File: config.mk
export PLATFORM = ihp-sg13g2
export DESIGN_NAME = uart_rx_fifo
export DESIGN_NICKNAME = d
export VERILOG_FILES = /design/src/rtl/uart_pkg.sv /design/src/rtl/sync_fifo.sv /design/src/rtl/uart_rx_fifo.sv
export SDC_FILE = /design/constraint.sdc
export NUM_CORES = 1
export LEC_CHECK = 0
export ABC_AREA = 0
export BUFFER_PORTS_ARGS = -buffer_cell sg13g2_buf_2
export CORE_ASPECT_RATIO = 1.1
export CORE_UTILIZATION = 50
export DETAILED_ROUTE_END_ITERATION = 10
export PLACE_DENSITY = 0.75
export SYNTH_ARGS = -nofsm -noshare
export SYNTH_HDL_FRONTEND = slang
export SYNTH_SLANG_ARGS = --single-unit
File: constraint.sdc
create_clock -name sys_clk -period 1.8 [get_ports sys_clk]
set_input_delay 0.36 -clock sys_clk [delete_from_list [all_inputs] [get_ports sys_clk]]
set_output_delay 0.36 -clock sys_clk [all_outputs]
set_load 0.01 [all_outputs]
File: src/rtl/uart_pkg.sv
// Shared UART definitions: data width and byte-capture FSM encoding.
// Used by both the RX and TX buffering paths.
package uart_pkg;

  localparam int UART_DATA_W = 8;

  typedef enum logic {
    IDLE     = 1'b0,
    WAIT_LOW = 1'b1
  } uart_cap_state_t;

endpackage

File: src/rtl/sync_fifo.sv
// Generic single-clock first-word-fall-through FIFO.
// Head word is a combinational read, gated to zero while empty.
module sync_fifo #(
  parameter int DEPTH  = 16,
  parameter int ADDR_W = 4,
  parameter int W      = 8
) (
  input  logic              clk,
  input  logic              rst_n,
  input  logic              push,
  input  logic              pop,
  input  logic [W-1:0]      wdata,
  output logic [W-1:0]      rdata,
  output logic              full,
  output logic              empty,
  output logic [ADDR_W:0]   level
);

  localparam logic [ADDR_W:0] ONE  = (ADDR_W+1)'(1);
  localparam logic [ADDR_W:0] FULL = (ADDR_W+1)'(DEPTH);

  logic [W-1:0]      mem [DEPTH];
  logic [ADDR_W-1:0] wr_ptr;
  logic [ADDR_W-1:0] rd_ptr;
  logic              do_push;
  logic              do_pop;

  assign empty   = (level == '0);
  assign full    = (level == FULL);
  assign do_pop  = pop & ~empty;
  // A pop in the same cycle frees the slot, so a full FIFO still accepts.
  assign do_push = push & (~full | do_pop);
  assign rdata   = empty ? '0 : mem[rd_ptr];

  always_ff @(posedge clk) begin
    if (do_push) mem[wr_ptr] <= wdata;
  end

  always_ff @(posedge clk or negedge rst_n) begin
    if (!rst_n) begin
      wr_ptr <= '0;
      rd_ptr <= '0;
      level  <= '0;
    end else begin
      if (do_push) wr_ptr <= wr_ptr + 1'b1;
      if (do_pop)  rd_ptr <= rd_ptr + 1'b1;
      case ({do_push, do_pop})
        2'b10:   level <= level + ONE;
        2'b01:   level <= level - ONE;
        default: level <= level;
      endcase
    end
  end

endmodule

File: src/rtl/uart_rx_fifo.sv
// UART receive buffer: captures each receiver byte once, acknowledges
// it with a one-cycle pulse, and queues it in an FWFT FIFO.
module uart_rx_fifo
  import uart_pkg::*;
#(
  parameter int DEPTH  = 16,
  parameter int ADDR_W = 4
) (
  input  logic                   sys_clk,
  input  logic                   sys_rst_n,
  input  logic [UART_DATA_W-1:0] rx_data,
  input  logic                   rx_ready,
  output logic                   rx_ready_clear,
  output logic [UART_DATA_W-1:0] out_data,
  output logic                   out_valid,
  input  logic                   out_ready,
  output logic [ADDR_W:0]        level,
  output logic                   overflow,
  input  logic                   overflow_clear
);

  uart_cap_state_t state;
  uart_cap_state_t state_nxt;

  logic push;
  logic pop;
  logic drop;
  logic ack;
  logic full;
  logic empty;

  assign out_valid = ~empty;
  assign pop       = out_valid & out_ready;

  sync_fifo #(
    .DEPTH  (DEPTH),
    .ADDR_W (ADDR_W),
    .W      (UART_DATA_W)
  ) u_fifo (
    .clk    (sys_clk),
    .rst_n  (sys_rst_n),
    .push   (push),
    .pop    (pop),
    .wdata  (rx_data),
    .rdata  (out_data),
    .full   (full),
    .empty  (empty),
    .level  (level)
  );

  always_comb begin
    state_nxt = state;
    push      = 1'b0;
    drop      = 1'b0;
    ack       = 1'b0;
    unique case (state)
      IDLE: begin
        if (rx_ready) begin
          ack       = 1'b1;
          state_nxt = WAIT_LOW;
          if (full && !pop) drop = 1'b1;
          else              push = 1'b1;
        end
      end
      WAIT_LOW: begin
        // Wait out the receiver's clear latency: one push per byte.
        if (!rx_ready) state_nxt = IDLE;
      end
    endcase
  end

  always_ff @(posedge sys_clk or negedge sys_rst_n) begin
    if (!sys_rst_n) begin
      state          <= IDLE;
      rx_ready_clear <= 1'b0;
      overflow       <= 1'b0;
    end else begin
      state          <= state_nxt;
      rx_ready_clear <= ack;
      overflow       <= drop | (overflow & ~overflow_clear);
    end
  end

endmodule
==> impl_metrics.yaml, run 1 <==
run_status:
  status: "finished with violations"
  violations: "fanout limit, setup timing"
cells_and_area:
  drive_above_1_share: 0.152
  layout_commonest_cell: "dfrbpq_1"
  nNetsFinal: 705
  diodes: 0
  final_cell_mix: "dfrbpq_1, mux2_1, tiehi"
  area_delta_synth_final_pct: 22.6
  fin_cells: 706
detailed_routing:
  via_count: 4246
  avgViaCountPerCell: 6.01
  wire_per_inst_um: 30.5
  ant_nets: 0
  initialDrtViolationCount: 240
  drt-total-wl_mm: 21.5
  first_pass_iters: 4
  drc: 0
critical_path:
  crit_fanout: 5
  rrSetupSlack_ns: 0.38
  arrival_ns: 1.46
  cpMaxStageDelayCell: "dfrbpq_2"
  crit_family: "multiplexers"
  cp.required_ns: 1.44
  cp-end-kind: "output pin"
  critical_path_class: "flip-flop to output pin"
  slowest_delay_ns: 0.25
  startpoint_type: "flip-flop"
  crit_buf_inv: 3
  crit_chain: "buf_1 > buf_8 > mux4_1 > mux2_1 > nor2_1 > a221oi_1 > buf_2"
power:
  leakage_nw: 693
  power_density_nw_per_um2: 945
  combPwrFrac: 0.253
  pwr-share-clk: 0.264
  swShare: 0.220
  p_seq_frac: 0.483
  p_sw_mw: 3.17
  p_int_mw: 11.3
  irDropWorstVdd_v: 0.00913
clock_network:
  root_buffer: "buf_8"
  cts_hold_buffers: 0
  insertion_delay_ns: 0.36
  cts_buffers: 49
  cts.sinks: 144
  htree_levels: 5
  cts_tree: "built"
  cts_buffer_depth: 3
  cts.clk_slew.worst_paths_ns: 0.02
timing:
  finalHoldViolations: 0
  hold_slack_ns: 0.0907
  setup_viol: 3
  drv_fanout: 1
  worst_slack_ns: -0.0173
  fmax_mhz: 550
  worst_clock_skew_ns: 0.00527
  period_needed_ns: 1.82
  maxSlewViolCount: 0
  tightest_slew_ns: 0.474
  slew_headroom: 0.811
  grt_setup_unrepaired: "yes"
  fin_crit_sh: 1.01
synthesis:
  yosys_warnings: 1
  syn_avg_cell_area_um2: 25.7
  ys_types: 29
  synth_seq_area_share: 0.567
  synth-seq-cells: 144
  syn_area_um2: 12500
  synth_cells: 484
floorplan:
  ios: 29
  taps: 0
  initial_utilization: 0.511
  die_height_um: 201
  die_w_um: 185
  core_um2: 24300
  fp-row-count: 43
  fp.dieArea_um2: 37200
global_route:
  antenna_found_initial: 0
  grt_pass1_vias: 4527
  track_usage: 0.0799
  grt_pass1_wl_mm: 33.1
  grt_overflow_total: 0
  grt_max_degree: 17
placement:
  hpwlAfterDp_mm: 15.3
  place_congestion: 0.451
  port_buffers: 28
  dp_cells: 637
hold_path:
  hp-class: "primary input to flip-flop"
run:
  maxCapViolations: 0
[kinds of logic after synthesis]
kind of cell,after synthesis,share of synthesized area
XOR/XNOR,9,0.0105
flip-flops,144,0.567
other,1,0.000583
buffers and inverters,58,0.0447
AO/OA/AOI/OAI,26,0.0246
AND/OR/NAND/NOR,77,0.0554
multiplexers,169,0.298
[power by group through the flow]
stage	sequential [mW]	clock (mW)	combinational, mW
5_1_grt	7.09	3.98	3.91
6_report	6.97	3.81	3.65
4_1_cts	6.97	3.83	3.61
3_5_place_dp	6.98	0	3.44
2_1_floorplan	6.73	0	2.72
3_3_place_gp	6.92	0	3.37
[sequential cells by signal, summed over array words and instances, names as in the netlist]
signal          flops
u_fifo.mem        128
u_fifo.level        5
u_fifo.rd_ptr       4
u_fifo.wr_ptr       4
overflow            1
rx_ready_clear      1
state               1
[layout make-up]
class                   instances  area, um2
clock inverters                16       87.1
inverters                       5       27.2
repair buffers                 83        793
flip-flops and latches        144       7060
tie cells                     128        929
clock buffers                  49       1500
fillers                      1099       9080
multi-input cells             281       4860
[synthesized netlist by cell type]
cell	instances	area (um2)
and3_1	2	25.4
mux2_1	137	2490
nand4_1	5	54.4
nand2_2	2	21.8
or2_1	2	18.1
a221oi_1	8	116
and2_1	3	27.2
buf_1	29	210
tiehi	1	7.26
mux4_1	32	1220
a21oi_2	4	58.1
nand2b_1	6	54.4
xnor2_1	9	131
nand3_1	7	63.5
nor3_1	3	27.2
nand2_1	22	160
dfrbpq_1	144	7050
inv_1	5	27.2
or4_1	1	14.5
o21ai_1	3	27.2
nand3b_1	3	38.1
a22oi_1	3	32.5
nor2_1	10	72.6
buf_4	16	232
nor4_2	1	21.8
buf_8	1	23.6
buf_2	7	63.5
nor2b_1	10	90.7
a21oi_1	8	72.6
[metrics by stage]
stage                     power (mW)  setup WS, ns  area (um2)   util  TNS, ns
final                           14.4       -0.0173       15300  0.627  -0.0293
after global placement          10.3         0.240       13500  0.554        0
after CTS                       14.4       -0.0346       15200  0.625   -0.138
after global routing            15.0        -0.109       15300  0.627   -0.646
after detailed placement        10.4         0.225       13500  0.554        0
after floorplan                 9.44         0.375       13400      -        0
[metal layers]
layer | global-route usage | wire length (um) | vias to the layer above
Metal4 | 0 | 446 | 0
Metal2 | 0.203 | 11700 | 1959
Metal5 | 0 | 0 | -
Metal1 | - | - | 2200
Metal3 | 0.124 | 9360 | 87
[worst paths after layout]
kind,startpoint,endpoint,cells after the start
max,u_fifo.rd_ptr[0],out_data[5],7
max in group asynchronous,sys_rst_n,u_fifo.level[3],2
max reg2reg,u_fifo.level[2],u_fifo.mem[2][0],6
min,rx_ready,state,1
min in group asynchronous,sys_rst_n,u_fifo.level[1],2
min reg2reg,u_fifo.rd_ptr[3],u_fifo.rd_ptr[3],1
[what timing repair did]
item                       4_1_cts  5_1_grt
setup endpoints to repair        8        8
pin swaps                        4        5
gates resized for setup         22        6
setup buffers                    3        1
Power figures use the tool's default switching activity.
==> run 2: changes to the inputs <==
Settings changed: SETUP_SLACK_MARGIN set to 0.5.
==> run 2 against run 1 <==
The run still ends with fanout limit, setup timing unresolved; non-clock buffer count increased by 13; critical path depth is 1 lower; sequential power is essentially flat; via count increased by 0.47%; cell count grew 1.8%; critical endpoint unchanged; largest cell class unchanged; largest power group unchanged; highest routed layer unchanged.
==> impl_metrics.yaml, run 2 (synthesized netlist as in run 1, its figures left out) <==
floorplan:
  fp-row-count: 43
  die_height_um: 201
  die_w_um: 185
  initial_utilization: 0.511
  ios: 29
  taps: 0
  core_um2: 24300
  fp.dieArea_um2: 37200
power:
  leakage_nw: 680
  p_seq_frac: 0.481
  finalPower_mw: 14.5
  power_density_nw_per_um2: 926
  p_sw_mw: 3.21
  combPwrFrac: 0.258
  swShare: 0.221
  pwr-share-clk: 0.261
  p_int_mw: 11.3
  irDropWorstVdd_v: 0.0109
timing:
  slew_headroom: 0.903
  maxSlewViolCount: 0
  tightest_slew_ns: 0.244
  fin_crit_sh: 1.02
  worst_slack_ns: -0.0300
  finalHoldViolations: 0
  setup_viol: 7
  grt_setup_unrepaired: "yes"
  period_needed_ns: 1.83
  drv_fanout: 1
  fmax_mhz: 546
  worst_clock_skew_ns: 0.0131
cells_and_area:
  nNetsFinal: 718
  largest_registers: "u_fifo.mem (128), u_fifo.level (5)"
  largest_register_ffs: 128
  final_cell_mix: "mux2_1, dfrbpq_1, tiehi"
  diodes: 0
  regMostFlops: "u_fifo.mem"
  area_delta_synth_final_pct: 26.0
  drive_above_1_share: 0.207
critical_path:
  rr_worst_depth: 8
  startpoint_type: "flip-flop"
  arrival_ns: 1.47
  rrSetupSlack_ns: 0.56
  critical_path_class: "flip-flop to output pin"
  cp-end-kind: "output pin"
  r2r_start: "u_fifo.level[2]"
  crit_fanout: 8
  r2r_end: "u_fifo.mem[15][2]"
  cp-startpoint: "u_fifo.rd_ptr[0]"
  cp.required_ns: 1.44
clock_network:
  cts_buffers: 49
  cts_buffer_depth: 3
  insertion_delay_ns: 0.37
  htree_levels: 5
  cts.sinks: 144
  root_buffer: "buf_8"
  cts_tree: "built"
  cts.clk_slew.worst_paths_ns: 0.03
detailed_routing:
  via_count: 4266
  ant_nets: 0
  wl_metal3_mm: 8.98
  drt-total-wl_mm: 21.6
  route.metal4.wl_um: 496
  drt-metal2-wl_mm: 12.2
  avgViaCountPerCell: 5.93
  drc: 0
  wire_per_inst_um: 30.1
  first_pass_iters: 4
  initialDrtViolationCount: 301
placement:
  place_congestion: 0.459
  hpwlAfterDp_mm: 14.9
  port_buffers: 28
  dp_worst_setup_slack_ns: 0.136
run_status:
  status: "finished with violations"
  violations: "fanout limit, setup timing"
global_route:
  grt_overflow_total: 0
  grt_pass1_vias: 4542
  grt_max_degree: 17
  track_usage: 0.0780
  grt_pass1_wl_mm: 32.4
  antenna_found_initial: 0
hold_path:
  hp-class: "primary input to flip-flop"
  hold_start: "rx_ready"
  whs_path_depth: 1
  min_to: "state"
run:
  maxCapViolations: 0
[run 2: changes by cell type in the layout (fill, tap and decap cells not counted), sizes merged]
| cell | before | now |
|---|---|---|
| buf | 132 | 145 |
[run 2: final cells by class]
cell class                 count  area (um2)
timing repair buffer          96        1150
fill                        1060        8650
sequential                   144        7070
tie                          128         929
multi-input combinational    281        4920
inverter                       5        27.2
clock inverter                16        87.1
clock buffer                  49        1500
[run 2: per-layer routing]
metal   vias up  global-route usage  part of all wire
Metal1     2220                   -                 -
Metal2     1980               0.200              0.56
Metal5        -                   0                 0
Metal4        0                   0             0.023
Metal3       66               0.120              0.42
[run 2: worst max-delay path by stage]
| stage | slack [ns] | end |
|---|---|---|
| 2_1_floorplan | 0.51 | out_data[6] |
| 3_5_place_dp | 0.14 | out_data[4] |
| 3_3_place_gp | 0.13 | out_data[7] |
| 6_report | -0.03 | out_data[5] |
| 5_1_grt | -0.12 | out_data[3] |
| 4_1_cts | -0.07 | out_data[5] |
[run 2: worst max-delay path: stages (launching register included)]
cell      delay, ns
dfrbpq_2       0.24
buf_16         0.11
mux4_1         0.20
nor2b_2        0.11
a21oi_2        0.05
a221oi_1       0.23
buf_2          0.15
[run 2: stage by stage]
stage                     std cells  setup TNS (ns)   util  hold WS, ns  cell area [um2]
after floorplan                 611               0      -        0.280            13400
after global placement          632               0  0.553        0.280            13500
after detailed placement        632               0  0.553        0.285            13500
after CTS                       701          -0.293  0.628       0.0723            15300
after global routing            719          -0.840  0.644       0.0465            15700
final                           719         -0.0977  0.644       0.0919            15700
[run 2: what timing repair did]
action,4_1_cts,5_1_grt
endpoints found under the hold margin,0,0
setup endpoints to repair,137,135
setup buffers,4,18
pin swaps,3,8
hold buffers,0,0
gates resized for setup,46,19
[run 2: power groups by stage]
stage / Clock [mW] / Combinational [mW] / Sequential (mW)
detailed placement: 0 / 3.41 / 7.00
CTS: 3.82 / 3.61 / 6.99
global route: 3.98 / 4.02 / 7.12
global placement: 0 / 3.35 / 6.95
floorplan: 0 / 2.75 / 6.73
finish: 3.79 / 3.74 / 6.99
==> run 3: changes to the inputs <==
--- a/config.mk
+++ b/config.mk
@@ -9,9 +9,10 @@
 export BUFFER_PORTS_ARGS = -buffer_cell sg13g2_buf_2
 export CORE_ASPECT_RATIO = 1.1
-export CORE_UTILIZATION = 50
+export CORE_UTILIZATION = 61
 export DETAILED_ROUTE_END_ITERATION = 10
-export PLACE_DENSITY = 0.75
+export PLACE_DENSITY = 0.88
 export SETUP_SLACK_MARGIN = 0.5
 export SYNTH_ARGS = -nofsm -noshare
 export SYNTH_HDL_FRONTEND = slang
+export SYNTH_HIERARCHICAL = 1
 export SYNTH_SLANG_ARGS = --single-unit
==> constraint.sdc (replaced) <==
create_clock -name sys_clk -period 1.8 [get_ports sys_clk]
set_input_delay 0.45 -clock sys_clk [delete_from_list [all_inputs] [get_ports sys_clk]]
set_output_delay 0.45 -clock sys_clk [all_outputs]
set_load 0.01 [all_outputs]
==> run 3 against run 2 <==
The run still ends with fanout limit, setup timing unresolved; cell count up 7.9%; core utilization up 18 points; clock power up 2%; clock-buffer cell count unchanged; clock skew about the same; register-to-register slack worse by 0.50 ns; combinational power up 11%; critical endpoint unchanged; highest routed layer unchanged.
==> impl_metrics.yaml, run 3 <==
synthesis:
  syn_area_um2: 12800
  synthTopCellsByArea: "dfrbpq_1, mux2_1, mux4_1, buf_8, o21ai_1"
  synth_seq_area_share: 0.551
  synth_most_common_cell: "dfrbpq_1"
  yosysTopAreaCellShare: 0.551
  synth_ff_type: "dfrbpq_1"
  yosys-top-cells-count: "dfrbpq_1, mux2_1, mux4_1"
  synth-seq-cells: 144
  ys_types: 36
  yosys.area.top_type: "dfrbpq_1"
  yosys_warnings: 4
  syn_avg_cell_area_um2: 25.8
  synth_cells: 496
timing:
  maxSlewViolCount: 0
  setup_viol: 8
  fmax_mhz: 525
  worst_slack_ns: -0.103
  fin_setup_tns_ns: -0.582
  period_needed_ns: 1.90
  slew_headroom: 0.910
  worst_clock_skew_ns: 0.0133
  finalHoldViolations: 0
  drv_fanout: 1
  grt_setup_unrepaired: "yes"
  fin_crit_sh: 1.06
  tightest_slew_ns: 0.227
  hold_slack_ns: 0.180
clock_network:
  cts_tree: "built"
  htree_levels: 5
  cts.clk_slew.worst_paths_ns: 0.03
  root_buffer: "buf_8"
  cts_hold_buffers: 0
  cts.sinks: 144
  insertion_delay_ns: 0.37
  cts_buffers: 49
  cts_buffer_depth: 3
detailed_routing:
  avgViaCountPerCell: 6.10
  drt-total-wl_mm: 25.4
  via_count: 4733
  wire_per_inst_um: 32.8
  ant_nets: 0
  first_pass_iters: 4
  initialDrtViolationCount: 337
  drc: 0
floorplan:
  core_um2: 20300
  taps: 0
  fp.dieArea_um2: 32400
  die_height_um: 187
  die_w_um: 173
  ios: 29
  initial_utilization: 0.630
  fp-row-count: 39
global_route:
  antenna_found_initial: 0
  track_usage: 0.106
  grt_max_degree: 17
  grt_overflow_total: 0
  grt_pass1_vias: 4917
  grt_pass1_wl_mm: 37.8
critical_path:
  cp-endpoint: "out_data[5]"
  arrival_ns: 1.45
  crit_fanout: 6
  slowest_delay_ns: 0.26
  cp.required_ns: 1.35
  critical_path_class: "flip-flop to output pin"
  cp-startpoint: "u_fifo/rd_ptr[0]"
  crit_family: "buffers and inverters"
  path_depth: 7
  r2r_start: "u_fifo/level[2]"
  startpoint_type: "flip-flop"
  cp_common_cell: "buf_2"
  cpMaxStageDelayCell: "dfrbpq_2"
  cp-end-kind: "output pin"
  crit_buf_inv: 3
  rr_worst_depth: 16
  crit_chain: "buf_2 > buf_8 > mux4_1 > nand2b_1 > o21ai_1 > a21oi_2 > buf_2"
  rrSetupSlack_ns: 0.06
  r2r_end: "u_fifo/mem[10][4]"
cells_and_area:
  area_delta_synth_final_pct: 30.6
  drive_above_1_share: 0.269
  nNetsFinal: 775
  final_cell_mix: "mux2_1, dfrbpq_1, tiehi"
  n_fill_cell: 597
  stdcell_area_um2: 16700
  diodes: 0
  postLayoutCoreUtil: 0.823
  largest_register_ffs: 128
  fin_cells: 776
  regMostFlops: "u_fifo/mem"
  largest_registers: "u_fifo/mem (128), u_fifo/level (5)"
  layout_commonest_cell: "mux2_1"
power:
  finalPower_mw: 14.8
  leakage_nw: 404
  power_density_nw_per_um2: 886
  irDropWorstVdd_v: 0.00594
placement:
  dp_cells: 651
  hpwlAfterDp_mm: 14.7
  dpl_cell_area_um2: 13700
  port_buffers: 28
  dp_worst_setup_slack_ns: -0.00693
  place_congestion: 0.499
run:
  maxCapViolations: 0
hold_path:
  hp-class: "primary input to flip-flop"
run_status:
  violations: "fanout limit, setup timing"
  status: "finished with violations"
==> run 3: changes by cell type after synthesis, moves of 6 or more <==
cell | before | now
buf_4 | 16 | 7
a21oi_1 | 8 | 16
o21ai_1 | 3 | 19
buf_1 | 29 | 21
nand2_1 | 22 | 16
buf_8 | 1 | 17
a221oi_1 | 8 | 0
==> run 3: how the worst min path moves through the flow <==
stage               startpoint  slack (ns)        endpoint  depth (start not counted)
finish                rx_ready        0.18           state                          1
global route          rx_ready        0.15           state                          1
CTS                   rx_ready        0.17           state                          1
detailed placement       state        0.25  rx_ready_clear                          1
global placement         state        0.24  rx_ready_clear                          1
floorplan                state        0.23  rx_ready_clear                          1
==> run 3: cells by family after synthesis <==
group,count (synthesis),synth area share
AO/OA/AOI/OAI,41,0.0313
XOR/XNOR,10,0.0113
buffers and inverters,61,0.0634
flip-flops,144,0.551
multiplexers,172,0.293
other,1,0.000567
AND/OR/NAND/NOR,67,0.0495
==> run 3: area by class of cell <==
cell class | count | area [um2] | area share
Clock inverter | 16 | 87.1 | 0.00521
Timing Repair Buffer | 142 | 1960 | 0.117
Multi-Input combinational cell | 290 | 5080 | 0.304
Tie cell | 128 | 929 | 0.0556
Clock buffer | 49 | 1500 | 0.0900
Inverter | 7 | 83.5 | 0.00500
Sequential cell | 144 | 7070 | 0.423
==> run 3: report_power, final <==
part           internal, mW  total [mW]  switching (mW)
Sequential             6.20        6.81           0.604
Combinational          2.52        4.14            1.62
Clock                  2.66        3.85            1.19
==> run 3: routing by layer <==
metal	up-vias	wire length (um)	part of all wire	track usage
Metal2	2218	14700	0.58	0.307
Metal4	0	1510	0.059	0.00505
Metal5	-	0	0	0
Metal3	168	9250	0.36	0.137
Metal1	2347	-	-	-
==> run 3: timing repair <==
action,CTS,global route
pin swaps,16,14
cloned,0,0
setup endpoints to repair,148,150
setup buffers,39,21
gates resized for setup,86,35
